This design was run with a modified .lib file in place of the original IHP SG13G2 PDK's. Gate delays, capacitances and power were changed (see the excerpt below), so these are not the results of the original IHP SG13G2. The PDK's .lef, .gds and wire RC files are unchanged.

$ cat config.mk
export PLATFORM = ihp-sg13g2
export DESIGN_NAME = cipher_stream_ctrl
export DESIGN_NICKNAME = d
export VERILOG_FILES = /design/src/rtl/cipher_pkg.sv /design/src/rtl/cipher_stream_ctrl_sat_counter.sv /design/src/rtl/cipher_stream_ctrl.sv
export SDC_FILE = /design/constraint.sdc
export NUM_CORES = 1
export LEC_CHECK = 0
export BUFFER_PORTS_ARGS = -buffer_cell sg13g2_buf_2
export CELL_PAD_IN_SITES_DETAIL_PLACEMENT = 1
export CELL_PAD_IN_SITES_GLOBAL_PLACEMENT = 2
export CORE_UTILIZATION = 35
export DETAILED_ROUTE_END_ITERATION = 16
export LIB_FILES = /design/modified/sg13g2_stdcell_typ_1p20V_25C.lib
export PLACE_DENSITY_LB_ADDON = 0.25
export RECOVER_POWER = 50
export SETUP_SLACK_MARGIN = 0.3
export SLEW_MARGIN = 20
export SYNTH_ARGS = -nofsm -noshare
export SYNTH_HDL_FRONTEND = slang
export SYNTH_SLANG_ARGS = --single-unit
$ cat constraint.sdc
create_clock -name clk -period 2.64 [get_ports clk]
set_input_delay 0 -clock clk [delete_from_list [all_inputs] [get_ports clk]]
set_output_delay 0 -clock clk [all_outputs]
set_load 0.02 [all_outputs]
$ cat src/rtl/cipher_pkg.sv
// Shared constants and state encoding for the mod-p cipher stream sequencer.
package cipher_pkg;
    localparam logic [7:0] NULL_CHAR   = 8'h00;
    localparam logic [1:0] MODE_IDLE   = 2'b00;
    localparam logic [1:0] MODE_CIPHER = 2'b10;
    localparam logic [7:0] P_MOD       = 8'd227;

    typedef enum logic [2:0] {IDLE, ARM, FETCH, ISSUE, WAIT, EMIT, DONE} state_t;
endpackage

$ cat src/rtl/cipher_stream_ctrl_sat_counter.sv
// Saturating up-counter with synchronous clear; holds at all-ones instead of wrapping.
module sat_counter #(
    parameter int W = 8
) (
    input  logic         clk,
    input  logic         rst,
    input  logic         clr,
    input  logic         inc,
    output logic [W-1:0] q
);
    always_ff @(posedge clk or posedge rst) begin
        if (rst) begin
            q <= '0;
        end else if (clr) begin
            q <= '0;
        end else if (inc && (q != {W{1'b1}})) begin
            q <= q + 1'b1;
        end
    end
endmodule

$ cat src/rtl/cipher_stream_ctrl.sv
// Byte-stream sequencer for the single-character cipher core: fetch, issue, wait with
// timeout, emit; a NULL byte ends the message.
module cipher_stream_ctrl
    import cipher_pkg::*;
#(
    parameter int CNT_W       = 8,
    parameter int TIMEOUT_CYC = 16
) (
    input  logic             clk,
    input  logic             rst,
    input  logic             start,
    input  logic             abort,
    input  logic [7:0]       key_in,
    input  logic [7:0]       in_data,
    input  logic             in_valid,
    output logic             in_ready,
    output logic [7:0]       out_data,
    output logic             out_valid,
    input  logic             out_ready,
    output logic             out_err,
    output logic             out_tmo,
    output logic [7:0]       core_ptxt,
    output logic [7:0]       core_key,
    output logic [1:0]       core_mode,
    input  logic [7:0]       core_ctxt,
    input  logic             core_ready,
    input  logic             core_err,
    output logic             busy,
    output logic             done,
    output logic [CNT_W-1:0] char_cnt,
    output logic [CNT_W-1:0] err_cnt
);
    localparam int TMR_W = $clog2(TIMEOUT_CYC);

    state_t           state, state_nxt;
    logic [7:0]       key_q, byte_q;
    logic [TMR_W-1:0] timer;
    logic             key_ld, byte_ld, res_ld, res_err, res_tmo;
    logic [7:0]       res_data;
    logic             cnt_clr, char_inc, err_inc;

    always_ff @(posedge clk or posedge rst) begin
        if (rst) begin
            state <= IDLE;
        end else begin
            state <= state_nxt;
        end
    end

    always_comb begin
        state_nxt = state;
        key_ld    = 1'b0;
        byte_ld   = 1'b0;
        res_ld    = 1'b0;
        res_data  = NULL_CHAR;
        res_err   = 1'b0;
        res_tmo   = 1'b0;
        cnt_clr   = 1'b0;
        char_inc  = 1'b0;
        err_inc   = 1'b0;
        case (state)
            IDLE: begin
                if (start) begin
                    state_nxt = ARM;
                    key_ld    = 1'b1;
                    cnt_clr   = 1'b1;
                end
            end
            ARM:   state_nxt = FETCH;
            FETCH: begin
                if (in_valid) begin
                    byte_ld   = 1'b1;
                    state_nxt = (in_data == NULL_CHAR) ? DONE : ISSUE;
                end
            end
            ISSUE: state_nxt = WAIT;
            WAIT: begin
                // Core error outranks a simultaneous ready; timeout only when the core is silent.
                if (core_err) begin
                    state_nxt = EMIT;
                    res_ld    = 1'b1;
                    res_err   = 1'b1;
                    err_inc   = 1'b1;
                end else if (core_ready) begin
                    state_nxt = EMIT;
                    res_ld    = 1'b1;
                    res_data  = core_ctxt;
                end else if (timer == TMR_W'(TIMEOUT_CYC - 1)) begin
                    state_nxt = EMIT;
                    res_ld    = 1'b1;
                    res_tmo   = 1'b1;
                    err_inc   = 1'b1;
                end
            end
            EMIT: begin
                if (out_ready) begin
                    state_nxt = FETCH;
                    char_inc  = 1'b1;
                end
            end
            DONE:    state_nxt = IDLE;
            default: state_nxt = IDLE;
        endcase
        // Abort freezes key, counts and result registers as they are.
        if (abort) begin
            state_nxt = IDLE;
            key_ld    = 1'b0;
            byte_ld   = 1'b0;
            res_ld    = 1'b0;
            cnt_clr   = 1'b0;
            char_inc  = 1'b0;
            err_inc   = 1'b0;
        end
    end

    always_ff @(posedge clk or posedge rst) begin
        if (rst) begin
            key_q    <= '0;
            byte_q   <= '0;
            timer    <= '0;
            out_data <= '0;
            out_err  <= 1'b0;
            out_tmo  <= 1'b0;
        end else begin
            if (key_ld)  key_q  <= key_in;
            if (byte_ld) byte_q <= in_data;
            if (state == ISSUE) begin
                timer <= '0;
            end else if (state == WAIT) begin
                timer <= timer + 1'b1;
            end
            if (res_ld) begin
                out_data <= res_data;
                out_err  <= res_err;
                out_tmo  <= res_tmo;
            end
        end
    end

    sat_counter #(.W(CNT_W)) u_char_cnt (
        .clk (clk),
        .rst (rst),
        .clr (cnt_clr),
        .inc (char_inc),
        .q   (char_cnt)
    );

    sat_counter #(.W(CNT_W)) u_err_cnt (
        .clk (clk),
        .rst (rst),
        .clr (cnt_clr),
        .inc (err_inc),
        .q   (err_cnt)
    );

    assign in_ready  = (state == FETCH);
    assign out_valid = (state == EMIT);
    assign core_mode = ((state == ISSUE) || (state == WAIT)) ? MODE_CIPHER : MODE_IDLE;
    assign core_ptxt = byte_q;
    assign core_key  = key_q;
    assign busy      = (state != IDLE);
    assign done      = (state == DONE);
endmodule

$ cat ihp-sg13g2_excerpts/config.mk
# Excerpt of ihp-sg13g2/config.mk
# The design's config.mk overrides what is set with ?=.
export DONT_USE_CELLS += \
sg13g2_lgcp_1 \
sg13g2_sighold \
sg13g2_slgcp_1 \
sg13g2_dfrbp_2
export MIN_ROUTING_LAYER    ?= Metal2
export MAX_ROUTING_LAYER    ?= Metal5
$ cat ihp-sg13g2_excerpts/tech.lef
# Excerpt of ihp-sg13g2/lef/sg13g2_tech.lef
LAYER Metal1
  TYPE ROUTING ;
  DIRECTION HORIZONTAL ;
  PITCH 0.42 ;
  WIDTH 0.16 ;
END Metal1
LAYER Metal2
  TYPE ROUTING ;
  DIRECTION VERTICAL ;
  PITCH 0.48 ;
  WIDTH 0.20 ;
END Metal2
LAYER Metal3
  TYPE ROUTING ;
  DIRECTION HORIZONTAL ;
  PITCH 0.42 ;
  WIDTH 0.20 ;
END Metal3
LAYER Metal4
  TYPE ROUTING ;
  DIRECTION VERTICAL ;
  PITCH 0.48 ;
  WIDTH 0.20 ;
END Metal4
LAYER Metal5
  TYPE ROUTING ;
  DIRECTION HORIZONTAL ;
  PITCH 0.42 ;
  WIDTH 0.20 ;
END Metal5
# Excerpt of ihp-sg13g2/lef/sg13g2_stdcell.lef
SITE CoreSite
  CLASS CORE ;
  SIZE 0.48 BY 3.78 ;
END CoreSite
$ cat ihp-sg13g2_excerpts/setRC.tcl
# Excerpt of ihp-sg13g2/setRC.tcl
# kohm/um and pF/um, for estimates until the routed wires are extracted.
set_layer_rc -layer Metal2 -resistance 2.53519E-03 -capacitance 1.69121E-04
set_layer_rc -layer Metal3 -resistance 1.54329E-03 -capacitance 1.82832E-04
set_layer_rc -layer Metal4 -resistance 6.31424E-04 -capacitance 1.66454E-04
set_layer_rc -layer Metal5 -resistance 6.84051E-04 -capacitance 8.57431E-05
set_wire_rc -signal -resistance 2.07259E-03 -capacitance 1.73072E-04
set_wire_rc -clock -resistance 2.48603E-03 -capacitance 1.44812E-04
$ cat ihp-sg13g2_excerpts/modified/cells.lib
/* modified .lib: these are not the original PDK's values */
/* Excerpt of the modified library that the flow read. It holds, for a selection of cell families,
   the type with the most instances after synthesis of run 1. It also covers part of the worst setup
   path after synthesis of run 1. Delay tables are given for some arcs of that path, cut to the rows
   and columns near its slews and loads. Where several tables fit an arc's edges, the slowest sets
   its delay; tables that set no delay on this path are left out. The other tables are samples, cut
   to their first index points. Everything else is left out. */
/* /design/modified/sg13g2_stdcell_typ_1p20V_25C.lib (modified) */
library (sg13g2_stdcell_typ_1p20V_25C) {
  delay_model : table_lookup;
  capacitive_load_unit (1,pf);
  leakage_power_unit : "1pW";
  time_unit : "1ns";
  voltage_unit : "1V";
  input_threshold_pct_fall : 50;
  input_threshold_pct_rise : 50;
  nom_voltage : 1.2;
  output_threshold_pct_fall : 50;
  output_threshold_pct_rise : 50;
  slew_lower_threshold_pct_fall : 20;
  slew_lower_threshold_pct_rise : 20;
  slew_upper_threshold_pct_fall : 80;
  slew_upper_threshold_pct_rise : 80;
  power_lut_template (POWER_7x7ds1) {
    variable_1 : input_transition_time;
    variable_2 : total_output_net_capacitance;
  }
  lu_table_template (TIMING_DELAY_7x7ds1) {
    variable_1 : input_net_transition;
    variable_2 : total_output_net_capacitance;
  }
  power_lut_template (passive_POWER_7x1ds1) {
    variable_1 : input_transition_time;
  }
  cell (sg13g2_a21oi_1) {
    area : 9.072;
    cell_leakage_power : 180.874;
    pin (Y) {
      direction : "output";
      function : "!((A1*A2)+B1)";
      max_capacitance : 0.3;
      timing () {
        related_pin : "A1";
        timing_sense : negative_unate;
        timing_type : combinational;
        cell_rise (TIMING_DELAY_7x7ds1) {
          index_1 ("0.0186, 0.0966");
          index_2 ("0.001, 0.0234");
          values ( \
            "0.0680198, 0.259119", \
            "0.105339, 0.306185" \
          );
        }
      }
    }
    pin (A1) {
      direction : "input";
      capacitance : 0.00259197;
    }
    pin (A2) {
      direction : "input";
      capacitance : 0.00262256;
    }
    pin (B1) {
      direction : "input";
      capacitance : 0.00247533;
    }
  }
  cell (sg13g2_and2_1) {
    area : 9.072;
    cell_leakage_power : 280.724;
    pin (X) {
      direction : "output";
      function : "(A*B)";
      max_capacitance : 0.3;
    }
    pin (A) {
      direction : "input";
      capacitance : 0.00264426;
    }
    pin (B) {
      direction : "input";
      capacitance : 0.00263756;
    }
  }
  cell (sg13g2_and4_2) {
    area : 16.3296;
    pin (X) {
      direction : "output";
      function : "(A*B*C*D)";
      max_capacitance : 0.6;
      timing () {
        related_pin : "A";
        timing_sense : positive_unate;
        timing_type : combinational;
        cell_rise (TIMING_DELAY_7x7ds1) {
          index_1 ("0.0186, 0.0966, 0.174");
          index_2 ("0.001, 0.0468, 0.078");
          values ( \
            "0.239014, 0.406185, 0.485537", \
            "0.2927, 0.460238, 0.540098", \
            "0.340232, 0.509055, 0.588988" \
          );
        }
      }
    }
    pin (A) {
      direction : "input";
      capacitance : 0.00246862;
    }
    pin (B) {
      direction : "input";
      capacitance : 0.00259228;
    }
    pin (C) {
      direction : "input";
      capacitance : 0.00259001;
    }
    pin (D) {
      direction : "input";
      capacitance : 0.00259698;
    }
  }
  cell (sg13g2_buf_2) {
    area : 9.072;
    cell_leakage_power : 384.875;
    pin (X) {
      direction : "output";
      function : "A";
      max_capacitance : 0.6;
      timing () {
        related_pin : "A";
        timing_sense : positive_unate;
        timing_type : combinational;
        cell_rise (TIMING_DELAY_7x7ds1) {
          index_1 ("0.0186, 0.0966");
          index_2 ("0.001, 0.0468");
          values ( \
            "0.0835418, 0.188041", \
            "0.139328, 0.245437" \
          );
        }
      }
    }
    pin (A) {
      direction : "input";
      capacitance : 0.00201683;
    }
  }
  cell (sg13g2_dfrbpq_1) {
    area : 48.9888;
    cell_leakage_power : 1056.77;
    pin (Q) {
      direction : "output";
      function : "IQ";
      max_capacitance : 0.3;
      timing () {
        related_pin : "CLK";
        timing_sense : non_unate;
        timing_type : rising_edge;
        cell_rise (TIMING_DELAY_7x7ds1) {
          index_1 ("0.0186, 0.0966, 0.174");
          index_2 ("0.001, 0.0234, 0.039, 0.0648");
          values ( \
            "0.162564, 0.230418, 0.275467, 0.350212", \
            "0.201638, 0.27009, 0.315259, 0.389632", \
            "0.228334, 0.29666, 0.341818, 0.416179" \
          );
        }
      }
    }
    pin (CLK) {
      direction : "input";
      capacitance : 0.00204956;
      internal_power () {
        rise_power (passive_POWER_7x1ds1) {
          index_1 ("0.0186, 0.0966");
          values ( \
            "0.0178958, 0.01727" \
          );
        }
      }
    }
    pin (D) {
      direction : "input";
      capacitance : 0.00105052;
    }
    pin (RESET_B) {
      direction : "input";
      capacitance : 0.00376413;
    }
    ff (IQ,IQN) {
      clear : "RESET_B'";
      clocked_on : "CLK";
      next_state : "D";
    }
  }
  cell (sg13g2_inv_1) {
    area : 5.4432;
    cell_leakage_power : 98.915;
    pin (Y) {
      direction : "output";
      function : "!(A)";
      max_capacitance : 0.3;
      timing () {
        related_pin : "A";
        timing_sense : negative_unate;
        timing_type : combinational;
        cell_rise (TIMING_DELAY_7x7ds1) {
          index_1 ("0.0186, 0.0966");
          index_2 ("0.001, 0.0234");
          values ( \
            "0.0300245, 0.123949", \
            "0.0581568, 0.185973" \
          );
        }
      }
    }
    pin (A) {
      direction : "input";
      capacitance : 0.00229396;
    }
  }
  cell (sg13g2_mux2_1) {
    area : 18.144;
    cell_leakage_power : 472.971;
    pin (X) {
      direction : "output";
      function : "(!S*A0)+(S*A1)";
      max_capacitance : 0.3;
      timing () {
        related_pin : "A0";
        timing_sense : positive_unate;
        timing_type : combinational;
        cell_rise (TIMING_DELAY_7x7ds1) {
          index_1 ("0.0186, 0.0966, 0.174");
          index_2 ("0.001, 0.0234");
          values ( \
            "0.0979808, 0.185564", \
            "0.142025, 0.230021", \
            "0.171996, 0.2611" \
          );
        }
      }
      internal_power () {
        related_pin : "S";
        rise_power (POWER_7x7ds1) {
          index_1 ("0.0186, 0.0966, 0.174");
          index_2 ("0.001, 0.0234, 0.039");
          values ( \
            "0.0150674, 0.0156992, 0.0157449", \
            "0.0149158, 0.0155156, 0.0156125", \
            "0.014864, 0.0153463, 0.0154485" \
          );
        }
      }
    }
    pin (A0) {
      direction : "input";
      capacitance : 0.00275274;
    }
    pin (A1) {
      direction : "input";
      capacitance : 0.00285576;
    }
    pin (S) {
      direction : "input";
      capacitance : 0.00499981;
    }
  }
  cell (sg13g2_nand2_1) {
    area : 7.2576;
    cell_leakage_power : 173.866;
    pin (Y) {
      direction : "output";
      function : "!(A*B)";
      max_capacitance : 0.3;
      internal_power () {
        related_pin : "B";
        rise_power (POWER_7x7ds1) {
          index_1 ("0.0186, 0.0966, 0.174");
          index_2 ("0.001, 0.0234");
          values ( \
            "0.00306904, 0.00330117", \
            "0.00282902, 0.00308699", \
            "0.00301206, 0.00298997" \
          );
        }
      }
    }
    pin (A) {
      direction : "input";
      capacitance : 0.00253962;
    }
    pin (B) {
      direction : "input";
      capacitance : 0.00262075;
    }
  }
  cell (sg13g2_nand4_1) {
    area : 10.8864;
    pin (Y) {
      direction : "output";
      function : "!(A*B*C*D)";
      max_capacitance : 0.3;
      timing () {
        related_pin : "D";
        timing_sense : negative_unate;
        timing_type : combinational;
        cell_rise (TIMING_DELAY_7x7ds1) {
          index_1 ("0.174, 0.3294");
          index_2 ("0.001, 0.0234");
          values ( \
            "0.13221, 0.272413", \
            "0.17315, 0.360118" \
          );
        }
      }
    }
    pin (A) {
      direction : "input";
      capacitance : 0.00252651;
    }
    pin (B) {
      direction : "input";
      capacitance : 0.0026491;
    }
    pin (C) {
      direction : "input";
      capacitance : 0.00266558;
    }
    pin (D) {
      direction : "input";
      capacitance : 0.00263942;
    }
  }
  cell (sg13g2_nor2_1) {
    area : 7.2576;
    cell_leakage_power : 111.117;
    pin (Y) {
      direction : "output";
      function : "!(A+B)";
      max_capacitance : 0.3;
      timing () {
        related_pin : "B";
        timing_sense : negative_unate;
        timing_type : combinational;
        cell_fall (TIMING_DELAY_7x7ds1) {
          index_1 ("0.0186, 0.0966, 0.174");
          index_2 ("0.001, 0.0234");
          values ( \
            "0.0241326, 0.0811147", \
            "0.0475162, 0.131759", \
            "0.059998, 0.169573" \
          );
        }
      }
    }
    pin (A) {
      direction : "input";
      capacitance : 0.00291905;
    }
    pin (B) {
      direction : "input";
      capacitance : 0.0028023;
    }
  }
  cell (sg13g2_o21ai_1) {
    area : 9.072;
    cell_leakage_power : 200.091;
    pin (Y) {
      direction : "output";
      function : "!((A1+A2)*B1)";
      max_capacitance : 0.3;
      timing () {
        related_pin : "A1";
        timing_sense : negative_unate;
        timing_type : combinational;
        cell_rise (TIMING_DELAY_7x7ds1) {
          index_1 ("0.0186, 0.0966, 0.174");
          index_2 ("0.001, 0.0234, 0.039");
          values ( \
            "0.0688467, 0.230336, 0.340914", \
            "0.0982087, 0.263713, 0.374582", \
            "0.117301, 0.292278, 0.403553" \
          );
        }
      }
    }
    pin (A1) {
      direction : "input";
      capacitance : 0.00337155;
    }
    pin (A2) {
      direction : "input";
      capacitance : 0.0033406;
    }
    pin (B1) {
      direction : "input";
      capacitance : 0.00320963;
    }
  }
  cell (sg13g2_or2_1) {
    area : 9.072;
    cell_leakage_power : 213.705;
    pin (X) {
      direction : "output";
      function : "(A+B)";
      max_capacitance : 0.3;
      timing () {
        related_pin : "A";
        timing_sense : positive_unate;
        timing_type : combinational;
        cell_rise (TIMING_DELAY_7x7ds1) {
          index_1 ("0.0186, 0.0966, 0.174");
          index_2 ("0.001, 0.0234");
          values ( \
            "0.0834227, 0.181065", \
            "0.138425, 0.236841", \
            "0.173896, 0.273599" \
          );
        }
      }
    }
    pin (A) {
      direction : "input";
      capacitance : 0.00249344;
    }
    pin (B) {
      direction : "input";
      capacitance : 0.00232009;
    }
  }
  cell (sg13g2_tielo) {
    area : 7.2576;
    cell_leakage_power : 130.158;
    pin (L_LO) {
      direction : "output";
      function : "0";
    }
  }
  cell (sg13g2_xnor2_1) {
    area : 14.5152;
    cell_leakage_power : 299.941;
    pin (Y) {
      direction : "output";
      function : "!(A^B)";
      max_capacitance : 0.3;
    }
    pin (A) {
      direction : "input";
      capacitance : 0.00460987;
    }
    pin (B) {
      direction : "input";
      capacitance : 0.00417241;
    }
  }
  cell (sg13g2_xor2_1) {
    area : 14.5152;
    pin (X) {
      direction : "output";
      function : "(A^B)";
      max_capacitance : 0.3;
      timing () {
        related_pin : "B";
        timing_sense : positive_unate;
        timing_type : combinational;
        when : "!A";
        cell_rise (TIMING_DELAY_7x7ds1) {
          index_1 ("0.0186, 0.0966, 0.174, 0.3294");
          index_2 ("0.001, 0.0234, 0.039");
          values ( \
            "0.114534, 0.311121, 0.447092", \
            "0.162449, 0.362359, 0.499482", \
            "0.195026, 0.395052, 0.532158", \
            "0.243123, 0.44364, 0.581074" \
          );
        }
      }
    }
    pin (A) {
      direction : "input";
      capacitance : 0.00471112;
    }
    pin (B) {
      direction : "input";
      capacitance : 0.0042112;
    }
  }
}
(results with the modified .lib)
---- After elaboration in Yosys (flattened, before gate mapping) ----
Index checks and enable logic that the tools add are counted.
word-level totals
  register bits after elaboration ......... 49
  input port bits ......................... 32
  output and inout bits ................... 48
operators by class
  $add $sub $neg .......................... 3
  equal/unequal tests ..................... 13
  muxes and demuxes ....................... 41
  reductions and logical operators ........ 10
operators with widths
  kind                                                   number
  two-way mux 8 bit                                      7
  two-way mux 3 bit                                      8
  two-way mux 1 bit                                      22
  one-hot mux 3 bit (6 select lines)                     1
  adder 8 x 1 -> 8 bit, second input constant            2
  inequality test 8 bit, second input constant           2
  == test 3 bit, second input constant                   3
  logical NOT 8 bit                                      1
  two-way mux 4 bit                                      2
  == test 3 x 2 -> 1 bit, second input constant          2
  inequality test 3 bit, second input constant           2
  nonzero test 2 bit                                     3
  inequality test 5 bit, second input constant           1
  adder 4 x 1 -> 4 bit, second input constant            1
  == test 4 bit, second input constant                   1
  AND reduction 4 bit                                    1
  == test 3 x 1 -> 1 bit, second input constant          1
  logical NOT 3 bit                                      1
  inequality test 3 x 2 -> 1 bit, second input constant  1
  nonzero test 3 bit                                     1
  logical AND 1 bit                                      2
  two-way mux 2 bit                                      1
  logical OR 1 bit                                       1

---- Longest topological paths before layout ----
Gate-level depths: netlist of run 1.
  word-level depth ........................ 9
  mapped depth ............................ 7
  depth with buffers taken out ............ 5

---- Hierarchy ----
From an unflattened synthesis of run 1, not the netlist that was laid out.
unflattened totals
  cell total of the unflattened synthesis .. 230
  area total of the unflattened synthesis .. 4327.3 sq um
modules (own cells, without submodules)
  module              instances  cells each  area each (sq um)
  cipher_stream_ctrl  1          142         2868.5
  sat_counter         2          44          729.4

---- Worst setup path before layout of run 1 ----
Ideal clock, no wire load.
  kind .................................... register -> register
  start ................................... register u_char_cnt.q[0]
  end ..................................... register u_char_cnt.q[3]
  setup time .............................. 129 ps
  data arrival time ....................... 1409 ps
  data required time ...................... 2511 ps
  setup slack ............................. 1103 ps
  cell stages (with the launch flop) ...... 6
  clock period less this slack ............ 1537 ps
  path through ............................ dfrbpq_1 -> and4_2 -> nand4_1 -> nand4_1 -> xor2_1 -> nor2_1
between the ends
  cells in the longest elaborated chain, start to end .. 3
RTL lines
  item                                                           line                                                                        text
  from (decl)                                                    cipher_stream_ctrl_sat_counter.sv:9                                         output logic [W-1:0] q
  from (signal assigned)                                         cipher_stream_ctrl_sat_counter.sv:17                                        q <= q + 1'b1;
  adder 8 x 1 -> 8 bit or inequality test 8 bit (tied branches)  cipher_stream_ctrl_sat_counter.sv:17, cipher_stream_ctrl_sat_counter.sv:16
  two-way mux 8 bit or logical AND 1 bit (tied branches)         cipher_stream_ctrl_sat_counter.sv:16                                        end else if (inc && (q != {W{1'b1}})) begin
  two-way mux 8 bit or nonzero test 2 bit (tied branches)        n/a
Several ways; a longest one is shown, not always the timed one. The select of a mux whose other input is x is not followed.
A chain may end at the register's enable or synchronous reset.

---- Worst setup path after layout of run 1 ----
  start ................................... register state[2]
  end ..................................... register out_err
between the ends
  cells in the longest elaborated chain, start to end .. 3
RTL lines
  item                    line                       text
  from (decl)             cipher_stream_ctrl.sv:35   state_t state, state_nxt;
  from (signal assigned)  cipher_stream_ctrl.sv:46   state <= state_nxt;
  == test 3 bit *         cipher_stream_ctrl.sv:61   case (state)
  two-way mux 1 bit       cipher_stream_ctrl.sv:61
  two-way mux 1 bit       cipher_stream_ctrl.sv:105  if (abort) begin
  to (signal assigned)    cipher_stream_ctrl.sv:134  out_err <= res_err;
  to (decl)               cipher_stream_ctrl.sv:20   output logic out_err,
Every way passes the cells marked *; elsewhere a longest branch is shown, timed or not.

---- Use of the excerpt's cells after synthesis of run 1 ----
instances and area
  library cell      number  area (sq um)
  dfrbpq_1          49      2400.5
  nand2_1           25      181.4
  mux2_1            21      381.0
  nor2_1            18      130.6
  a21oi_1           17      154.2
  o21ai_1           15      136.1
  inv_1             9       49.0
  buf_2             6       54.4
  nand4_1           4       43.5
  and2_1            4       36.3
  or2_1             4       36.3
  and4_2            3       49.0
  xnor2_1           2       29.0
  xor2_1            2       29.0
  tielo             1       7.3
  other types (22)  60      689.4
  total             240     4407.1

---- Slew, load and delay along the worst setup path after synthesis of run 1 ----
Ideal clock, no wire load.
start of the path
  kind .................................... register -> register
  launch clock arrival .................... 0.0000 ns
arcs
  library cell  timing arc  transitions   input slew (ns)  fanout  output load (pF)  cell delay (ns)  output arrival (ns)
  dfrbpq_1      CLK to Q    rise to rise  0.0000           7       0.0359            0.2571           0.2571
  and4_2        A to X      rise to rise  0.1594           5       0.0129            0.3750           0.6321
  nand4_1       C to Y      rise to fall  0.1068           4       0.0150            0.3351           0.9672
  nand4_1       D to Y      fall to rise  0.3137           1       0.0043            0.1957           1.1628
  xor2_1        B to X      rise to rise  0.1448           1       0.0029            0.1994           1.3623
  nor2_1        B to Y      rise to fall  0.0921           1       0.0011            0.0464           1.4087
at the end point
  data arrival time ....................... 1.4087 ns
  data required time ...................... 2.5114 ns
  setup slack ............................. 1.1027 ns

(results with the modified .lib)
==> metrics.md, run 1 <==
| Metric | Value |
|---|---|
| Status | `complete, no violations` |
| Final Max Slew Viols | `0` |
| Delay-heaviest family, CP | `buffers and inverters` |
| Final Critical Period | `~1.8 ns` |
| Post-synthesis cell area | `roughly 4400 µm²` |
| Layout cell share with drive strength beyond 1 | `17.3%` |
| First-pass GRT wire length | `15.1 mm` |
| Overflow after GRT | `0` |
| Final instance area | `between 5000 and 6000 µm²` |
| Seq/Total Area, Yosys | `approximately 54%` |
| GRT Overall Usage | `approximately 6.2%` |
| DP Worst Slack | `just over 0.8 ns` |
| Drc violations | `0` |
| DP HPWL | `7.35 mm` |
| P&R area growth vs syn | `29.5%` |
| Worst-Margin Slew | `0.567 ns` |
| Top FF cell, synth | `dfrbpq_1` |
| Via-per-instance ratio | `between 5 and 6` |
| Min setup slack post-route | `between 0.7 and 0.8 ns` |
| Maximum VDD drop | `roughly 8.8 mV` |
| CP Data Required Time | `2.87 ns` |
| Pins over their fanout limit | `0` |
| Final critical-path share of the clock period | `69.8%` |
| Slowest-stage cell, CP | `dlygate4sd3_1` |
| CTS Buf Count | `9` |
| Metal3 WL | `around 4.3 mm` |
| CP Max Fanout | `7` |
| Finish-stage setup viols | `0` |
| DR WL Metal4 | `~26 µm` |
| Initial antenna violation count | `0` |
| Post-Route WL | `about 9.7 mm` |
| Critical path type | `flop to flop` |
| Placed Area | `a little over 5000 µm²` |
| RSZ-0062 raised after global routing | `false` |
| FILL cells | `between 800 and 900` |
| Row Count | `29` |
| Port-buffer cells | `78` |
| Final-stage net count | `between 300 and 400` |
| Initial Util | `between 30% and 40%` |
| RePlAce Congestion | `0.473` |
| Die Span X | `between 100 and 150 µm` |
| MaxCap Viol Count | `0` |
| Vert. Die Dim | `~150 µm` |
| Vias | `approximately 2.1k` |
| Tapcell Cnt | `0` |
| HP Class | `input pin to async pin` |
| Wire length per cell | `roughly 26 µm` |
| Final ANT Viol Nets | `0` |
| Register bit total from synthesis | `49` |
| Starting DRT DRC Count | `56` |
| Dominant cell by count in the synthesized netlist | `dfrbpq_1` |
| Data arrival, critical path | `roughly 2.1 ns` |
| Post-CTS Setup Bufs | `0` |
| Most frequent cells after synthesis | `dfrbpq_1, nand2_1, mux2_1` |
| Area leader, netlist | `dfrbpq_1` |
| Skew-Pair Late Insertion Delay | `~0.36 ns` |
| Slew HR | `approximately 77%` |
| Leak | `~910 nW` |
| Final Hold Slack | `roughly 0.02 ns` |
| TritonRoute pass-1 iters | `5` |
| Pwr Density | `527 nW/µm²` |
| Clock skew | `~0.0085 ns` |
| Die footprint | `21700 µm²` |
| Count of warnings emitted by yosys | `1` |
| Max clock buf depth | `2` |
| CP bufs+invs | `3` |
| TritonCTS clock tree | `done` |
| Placeable Area | `12300 µm²` |
| H-tree Lvls | `3` |
| I/O pin cnt | `80` |
| DRT Metal2 WL | `5.34 mm` |
| Max Fclk | `roughly 540 MHz` |
| Mean Syn Cell Area | `roughly 18 µm²` |
| Max layer used | `Metal5` |
| TNS Setup | `0 ns` |
| Crit end category | `flop` |
| Final-report hold violation count | `0` |
| CTS root buffer | `buf_4` |
| Ant. Diodes | `0` |
| Pwr Total | `about 3.0 mW` |
| Share of the synthesized area in the top cell type | `between 50% and 60%` |
| Synthesized net count | `272` |
| Worst-path cell chain | `buf_1 > nand2b_2 > nor3_2 > a22oi_1 > dlygate4sd3_1 > inv_1` |
| Clock slew at reported path FFs | `around 0.070 ns` |
| CTS sink count | `49` |
| Worst setup SP type | `flop` |
| Vias in the first global route | `around 2.3k` |
| Cells after Synth | `240` |
| Largest net degree at the start of global routing | `9` |
| CP max stage delay | `about 0.61 ns` |
| Synth cell types | `37` |
| Synth top area cells | `dfrbpq_1, mux2_1, nand2_1` |
==> path summary, 6_finish.rpt <==
path,startpoint,to,slack (ns),cells past startpoint
worst max-delay path,state[2],out_err,0.80,6
worst min-delay path,rst,out_data[6],0.02,2
worst max register to register,state[2],out_err,0.80,6
worst min register to register,out_data[0],out_data[0],0.32,2
max in group asynchronous,rst,core_key[5],1.82,5
min in group clk,out_ready,state[2],0.04,3
==> report_power, final <==
| part | switching (mW) | internal (mW) |
|---|---|---|
| registers | 0.0550 | 2.00 |
| clock network | 0.146 | 0.203 |
| logic | 0.265 | 0.335 |
==> timing repair <==
item | 4_1_cts | 5_1_grt
setup endpoints to repair | 0 | 0
hold endpoints to repair | 28 | 0
hold buffers | 29 | 0
resized for setup | 0 | 0
==> cell families after synthesis <==
group                  count (synthesis)  synth area share (%)
multiplexers                          21                  8.65
XOR/XNOR                               4                  1.32
AND/OR/NAND/NOR                       99                  21.0
other                                  1                 0.165
buffers and inverters                 20                  3.54
flip-flops                            49                  54.5
AO/OA/AOI/OAI                         46                  10.9
==> flip-flops by register name, indices dropped and copies added, names as in the netlist <==
name	cells
u_err_cnt.q	8
out_data	8
core_ptxt	8
out_err	1
u_char_cnt.q	8
core_key	8
out_tmo	1
state	3
timer	4
==> cells in the final DEF (no fill, tap or decap), types with 2 or more instances in the layout <==
cell type / n
a21o_1: 6
a21oi_1: 17
a21oi_2: 2
a221oi_1: 4
and2_1: 4
and3_1: 2
and4_2: 3
buf_1: 53
buf_2: 41
buf_4: 9
dfrbpq_1: 49
dlygate4sd3_1: 29
inv_1: 16
mux2_1: 21
nand2_1: 25
nand2b_1: 8
nand2b_2: 2
nand3_1: 7
nand3b_1: 3
nand4_1: 4
nor2_1: 18
nor3_1: 8
nor3_2: 2
nor4_1: 3
o21ai_1: 15
or2_1: 4
xnor2_1: 2
xor2_1: 2
==> cell type report <==
cell class / count / area, µm² / share of cell area, %
multi-input combinational: 170 / 1840 / 32.3
sequential: 49 / 2400 / 42.1
clock inverter: 7 / 38.1 / 0.668
tie: 1 / 7.26 / 0.127
timing repair buffer: 123 / 1230 / 21.6
inverter: 10 / 56.2 / 0.986
clock buffer: 9 / 131 / 2.29
==> layer usage <==
layer   vias up  GRT usage (%)
Metal1     1130              -
Metal2      957           15.6
Metal3        7           9.87
Metal4        2              0
Metal5        -              0
==> stage by stage <==
step                cells  utilization [%]
global placement      324             41.9
finish                369             46.5
floorplan             240                -
detailed placement    324             41.9
CTS                   369             47.1
global route          369             46.5
Power figures use the tool's default switching activity.
==> inputs of run 2 (changes only) <==
Settings changed: CORE_UTILIZATION 35 to 34.
Clock period 2.64 ns to 1.8 ns, I/O delays scaled along.
(results with the modified .lib)
==> metrics.md, run 2 (synthesis results as in run 1) <==
| Metric | Value |
|---|---|
| I/O pin cnt | `80 (unchanged)` |
| Worst setup SP type | `flop (unchanged)` |
| Worst setup path startpoint | `timer[0] (was state[2])` |
| Tapcell Cnt | `0 (unchanged)` |
| CP max stage delay | `0.35 ns (was 0.61 ns)` |
| Slowest-stage cell, CP | `and4_2 (was dlygate4sd3_1)` |
| GRT Overall Usage | `6.39% (was 6.21%)` |
| CP bufs+invs | `1 (was 3)` |
| Final ANT Viol Nets | `0 (unchanged)` |
| RR Startpoint | `timer[0] (was state[2])` |
| Hold Startpoint | `abort` |
| Layout cell share with drive strength beyond 1 | `25.9% (was 17.3%)` |
| Slew HR | `83.7% (was 77.4%)` |
| Final Max Slew Viols | `0 (unchanged)` |
| Via-per-instance ratio | `5.45 (was 5.68)` |
| Max clock buf depth | `2 (unchanged)` |
| Final instance area | `6160 µm² (was 5710 µm²)` |
| Data arrival, critical path | `1.74 ns (was 2.08 ns)` |
| Delay-heaviest family, CP | `simple AND/OR/NAND/NOR gates (was buffers and inverters)` |
| CTS Buf Count | `9 (unchanged)` |
| Post-Route WL | `10.4 mm (was 9.72 mm)` |
| RSZ-0062 raised after global routing | `true (was false)` |
| Die footprint | `22200 µm² (was 21700 µm²)` |
| Commonest non-fill, non-tap cells in the layout | `buf_1, buf_2, dfrbpq_1, dlygate4sd3_1, nand2_1 (was buf_1, dfrbpq_1, buf_2, dlygate4sd3_1, nand2_1)` |
| Starting DRT DRC Count | `79 (was 56)` |
| CP Max Fanout | `5 (was 7)` |
| Crit end category | `flop (unchanged)` |
| Drc violations | `0 (unchanged)` |
| Critical path type | `flop to flop (unchanged)` |
| Final-stage net count | `436 (was 396)` |
| TritonCTS clock tree | `done (unchanged)` |
| RePlAce Congestion | `0.491 (was 0.473)` |
| P&R area growth vs syn | `39.7% (was 29.5%)` |
| Skew-Pair Late Insertion Delay | `0.35 ns (was 0.36 ns)` |
| Overflow after GRT | `0 (unchanged)` |
| Clock skew | `0.00922 ns (was 0.00855 ns)` |
| Ant. Diodes | `0 (unchanged)` |
| TNS Setup | `0 ns (unchanged)` |
| Vias in the first global route | `2388 (was 2329)` |
| Vert. Die Dim | `149 µm (was 147 µm)` |
| Final Hold Slack | `0.0234 ns (was 0.0196 ns)` |
| MaxCap Viol Count | `0 (unchanged)` |
| TritonRoute pass-1 iters | `4 (was 5)` |
| Max Fclk | `652 MHz (was 542 MHz)` |
| Wire length per cell | `25.5 µm (was 26.3 µm)` |
| Final Critical Period | `1.53 ns (was 1.84 ns)` |
| CTS root buffer | `buf_4 (unchanged)` |
| Most common cell after layout, fill and taps aside | `buf_1 (unchanged)` |
| Vias | `2231 (was 2096)` |
| Pins over their fanout limit | `0 (unchanged)` |
| Status | `complete, no violations (unchanged)` |
| Finish-stage setup viols | `0 (unchanged)` |
| Largest net degree at the start of global routing | `9 (unchanged)` |
| Die Span X | `149 µm (was 147 µm)` |
| Final critical-path share of the clock period | `85.2% (was 69.8%)` |
| CTS sink count | `49 (unchanged)` |
| Worst-path cell chain | `and4_2 > a21oi_2 > nor3_2 > buf_2 > nand3b_1 > a21oi_1 (was buf_1 > nand2b_2 > nor3_2 > a22oi_1 > dlygate4sd3_1 > inv_1)` |
| Initial Util | `35.5% (was 35.9%)` |
| Clock slew at reported path FFs | `0.07 ns (about the same)` |
| DP HPWL | `7.34 mm (was 7.35 mm)` |
| Pwr Density | `733 nW/µm² (was 527 nW/µm²)` |
| CP Data Required Time | `2.01 ns (was 2.87 ns)` |
| H-tree Lvls | `3 (unchanged)` |
| Worst-Margin Slew | `0.407 ns (was 0.567 ns)` |
| Maximum VDD drop | `7.46 mV (was 8.80 mV)` |
| First-pass GRT wire length | `16.0 mm (was 15.1 mm)` |
| Initial antenna violation count | `0 (unchanged)` |
| Final-report hold violation count | `0 (unchanged)` |
| HP Class | `input pin to flop (was input pin to async pin)` |
| Port-buffer cells | `78 (unchanged)` |
| Placeable Area | `12400 µm² (was 12300 µm²)` |
| Leak | `867 nW (was 907 nW)` |
| Row Count | `29 (unchanged)` |
| Placed Area | `5150 µm² (was 5130 µm²)` |
-- run 2: final cells by class --
type / instances / area, µm²
flip-flops and latches: 49 / 2420
tie cells: 1 / 7.26
clock buffers: 9 / 131
repair buffers: 163 / 1620
fillers: 837 / 6260
clock inverters: 7 / 38.1
inverters: 10 / 59.9
multi-input cells: 170 / 1890
-- run 2: routing by layer --
| metal | GRT usage, % | routed length (µm) | part of all wire, % |
|---|---|---|---|
| Metal2 | 16.6 | 5950 | 57 |
| Metal3 | 9.75 | 4410 | 42 |
| Metal4 | 0 | 86 | 0.82 |
| Metal5 | 0 | 0 | 0 |
-- run 2: timing repair --
item	in CTS	in global routing
setup buffers	20	20
setup endpoints to repair	37	38
hold endpoints to repair	28	0
pin swaps	11	16
cloned	0	0
hold buffers	28	0
gates resized for setup	14	14
-- run 2: path summary, 6_finish.rpt --
path | endpoint | slack [ns] | cells past startpoint
setup / recovery | u_err_cnt.q[1] | 0.27 | 6
hold / removal | state[0] | 0.02 | 3
setup reg to reg | u_err_cnt.q[1] | 0.27 | 6
hold reg to reg | out_data[1] | 0.32 | 2
max in group asynchronous | u_char_cnt.q[1] | 1.06 | 4
min in group asynchronous | state[0] | 0.10 | 2
-- run 2: tightest hold or removal path, cell delays in order --
cell    delay, ns
buf_2        0.14
nor2_1       0.06
mux2_1       0.14
-- run 2: metrics by stage --
step	power (mW)	util [%]	setup WS, ns	instances
2_1_floorplan	3.59	-	0.303	240
3_3_place_gp	3.96	41.5	0.194	325
3_5_place_dp	3.97	41.5	0.130	325
4_1_cts	4.54	48.1	0.262	389
5_1_grt	4.67	49.6	0.144	409
6_report	4.51	49.6	0.266	409
-- run 2: report_power, final --
group	total [mW]	switching, mW	internal [mW]
Sequential	3.03	0.0878	2.94
Combinational	0.969	0.411	0.558
Clock	0.513	0.215	0.297
==> inputs of run 3 (changes only) <==
Settings changed: CORE_UTILIZATION 34 to 31.
Clock period 1.8 ns to 1.4 ns, I/O delays scaled along.
(results with the modified .lib)
==> metrics.md, run 3 (synthesis results as in run 1) <==
| Metric | Value |
|---|---|
| Status | `finished with violations (was complete, no violations)` |
| Failing checks | `negative setup slack` |
| Vias | `2322 (was 2231)` |
| Register area | `2420 µm² (unchanged)` |
| Starting DRT DRC Count | `91 (was 79)` |
| Finished Layout Cells | `427 (was 409)` |
| Net Sw Power | `0.958 mW (was 0.714 mW)` |
| RSZ-0062 raised after global routing | `true (unchanged)` |
| Port-buffer cells | `78 (unchanged)` |
| Maximum VDD drop | `13.0 mV (was 7.46 mV)` |
| Largest net degree at the start of global routing | `9 (unchanged)` |
| Pwr Total | `6.12 mW (was 4.51 mW)` |
| Final Max Slew Viols | `0 (unchanged)` |
| Combinational share of power | `25.4% (was 21.5%)` |
| Clock power share | `10.9% (was 11.4%)` |
| I/O pin cnt | `80 (unchanged)` |
| GRT Overall Usage | `6.26% (was 6.39%)` |
| Final ANT Viol Nets | `0 (unchanged)` |
| Final critical-path share of the clock period | `108% (was 85.2%)` |
| Die footprint | `23800 µm² (was 22200 µm²)` |
| TNS Setup | `-1.00 ns (was 0 ns)` |
| Critical path type | `flop to flop (unchanged)` |
| Pins over their fanout limit | `0 (unchanged)` |
| Post-Route WL | `10.9 mm (was 10.4 mm)` |
| Overflow after GRT | `0 (unchanged)` |
| Max Fclk | `661 MHz (was 652 MHz)` |
| Leak | `1020 nW (was 867 nW)` |
| First-pass GRT wire length | `17.0 mm (was 16.0 mm)` |
| HP Class | `input pin to flop (unchanged)` |
| Placed Area | `5450 µm² (was 5150 µm²)` |
| Min setup slack post-route | `-0.112 ns (was 0.266 ns)` |
| H-tree Lvls | `3 (unchanged)` |
| Via-per-instance ratio | `5.44 (was 5.45)` |
| Wire length per cell | `25.4 µm (was 25.5 µm)` |
| Final Critical Period | `1.51 ns (was 1.53 ns)` |
| Final Hold Slack | `0.0709 ns (was 0.0234 ns)` |
| Reg power frac | `63.7% (was 67.1%)` |
| Worst setup SP type | `flop (unchanged)` |
| CTS sink count | `49 (unchanged)` |
| Max clock buf depth | `2 (unchanged)` |
| Final-report hold violation count | `0 (unchanged)` |
| Row Count | `31 (was 29)` |
| Final-stage net count | `454 (was 436)` |
| Commonest non-fill, non-tap cells in the layout | `buf_1, buf_2, dfrbpq_1, dlygate4sd3_1, mux2_1 (was buf_1, buf_2, dfrbpq_1, dlygate4sd3_1, nand2_1)` |
| TritonCTS clock tree | `done (unchanged)` |
| Int Power | `5.16 mW (was 3.80 mW)` |
| Placed Cells | `362 (was 325)` |
| Sw Ratio | `15.6% (was 15.8%)` |
| Most common cell after layout, fill and taps aside | `buf_1 (unchanged)` |
| Skew-Pair Late Insertion Delay | `0.35 ns (about the same)` |
| Vert. Die Dim | `154 µm (was 149 µm)` |
| CTS root buffer | `buf_4 (unchanged)` |
| Initial Util | `31.7% (was 35.5%)` |
| Worst-Margin Slew | `0.362 ns (was 0.407 ns)` |
| Ant. Diodes | `0 (unchanged)` |
| Die Span X | `154 µm (was 149 µm)` |
| MaxCap Viol Count | `0 (unchanged)` |
| CP Max Fanout | `4 (was 5)` |
| TritonRoute pass-1 iters | `4 (unchanged)` |
| FILL cells | `941 (was 837)` |
| Pwr Density | `916 nW/µm² (was 733 nW/µm²)` |
| Fin util | `48.1% (was 49.6%)` |
| Clock slew at reported path FFs | `0.07 ns (about the same)` |
| Placeable Area | `13900 µm² (was 12400 µm²)` |
| CTS Buf Count | `9 (unchanged)` |
| DP Worst Slack | `-0.0850 ns (was 0.130 ns)` |
| DP HPWL | `7.76 mm (was 7.34 mm)` |
| Initial antenna violation count | `0 (unchanged)` |
| Drc violations | `0 (unchanged)` |
| Final instance area | `6680 µm² (was 6160 µm²)` |
| Finish-stage setup viols | `16 (was 0)` |
| Vias in the first global route | `2526 (was 2388)` |
| RePlAce Congestion | `0.462 (was 0.491)` |
| Tapcell Cnt | `0 (unchanged)` |
| Clock skew | `0.00759 ns (was 0.00922 ns)` |
| Data arrival, critical path | `1.74 ns (about the same)` |
| P&R area growth vs syn | `51.7% (was 39.7%)` |
| Layout cell share with drive strength beyond 1 | `32.6% (was 25.9%)` |
| Multi-input combinational cell area | `1990 µm² (was 1890 µm²)` |
| CP Data Required Time | `1.62 ns (was 2.01 ns)` |
| Crit end category | `flop (unchanged)` |
| Slew HR | `85.6% (was 83.7%)` |
[run 3: changes by cell type in the layout (fill, tap and decap cells not counted), moves of 6 or more]
cell	delta
nand2_2	+10
buf_2	-6
buf_1	+9
nand2_1	-10
buf_8	+13
[run 3: final timing paths]
kind	startpoint	end	slack, ns	depth (start not counted)
worst max register to register	timer[3]	u_err_cnt.q[1]	-0.11	6
max in group asynchronous	rst	u_char_cnt.q[1]	0.12	5
worst max-delay path	timer[3]	u_err_cnt.q[1]	-0.11	6
worst min register to register	out_data[0]	out_data[0]	0.33	2
min in group asynchronous	rst	out_data[1]	0.66	3
worst min-delay path	out_ready	state[2]	0.07	3
[run 3: worst max-delay path, stage by stage, from the launching register on]
cell	delay [ns]
dfrbpq_1	0.21
and4_2	0.34
a21o_2	0.20
nand3b_1	0.22
buf_1	0.18
o21ai_1	0.11
a21oi_2	0.12
[run 3: power by group through the flow]
stage | logic, mW | clock network [mW] | registers [mW]
after detailed placement | 1.23 | 0 | 3.96
after global routing | 1.66 | 0.758 | 3.92
final | 1.55 | 0.669 | 3.90
after floorplan | 0.550 | 0 | 4.11
after global placement | 1.22 | 0 | 3.95
after CTS | 1.54 | 0.704 | 3.90
[run 3: per-layer routing]
metal   up-vias  track usage [%]  wire length (µm)
Metal5        -                0                 0
Metal4        0                0                 4
Metal3        4             9.23              4490
Metal2     1065             16.7              6370
Metal1     1253                -                 -
[run 3: area by class of cell]
type / instances / area share, %
Clock buffer: 10 / 2.09
Clock inverter: 6 / 0.489
Inverter: 10 / 0.869
Multi-Input combinational cell: 170 / 29.8
Sequential cell: 49 / 36.2
Tie cell: 1 / 0.109
Timing Repair Buffer: 181 / 30.5
[run 3: what timing repair did]
item / CTS / global route
resized for setup: 54 / 28
setup endpoints to repair: 54 / 73
hold endpoints to repair: 29 / 0
pin swaps: 36 / 23
hold buffers: 29 / 0
cloned: 0 / 0
setup buffers: 14 / 6
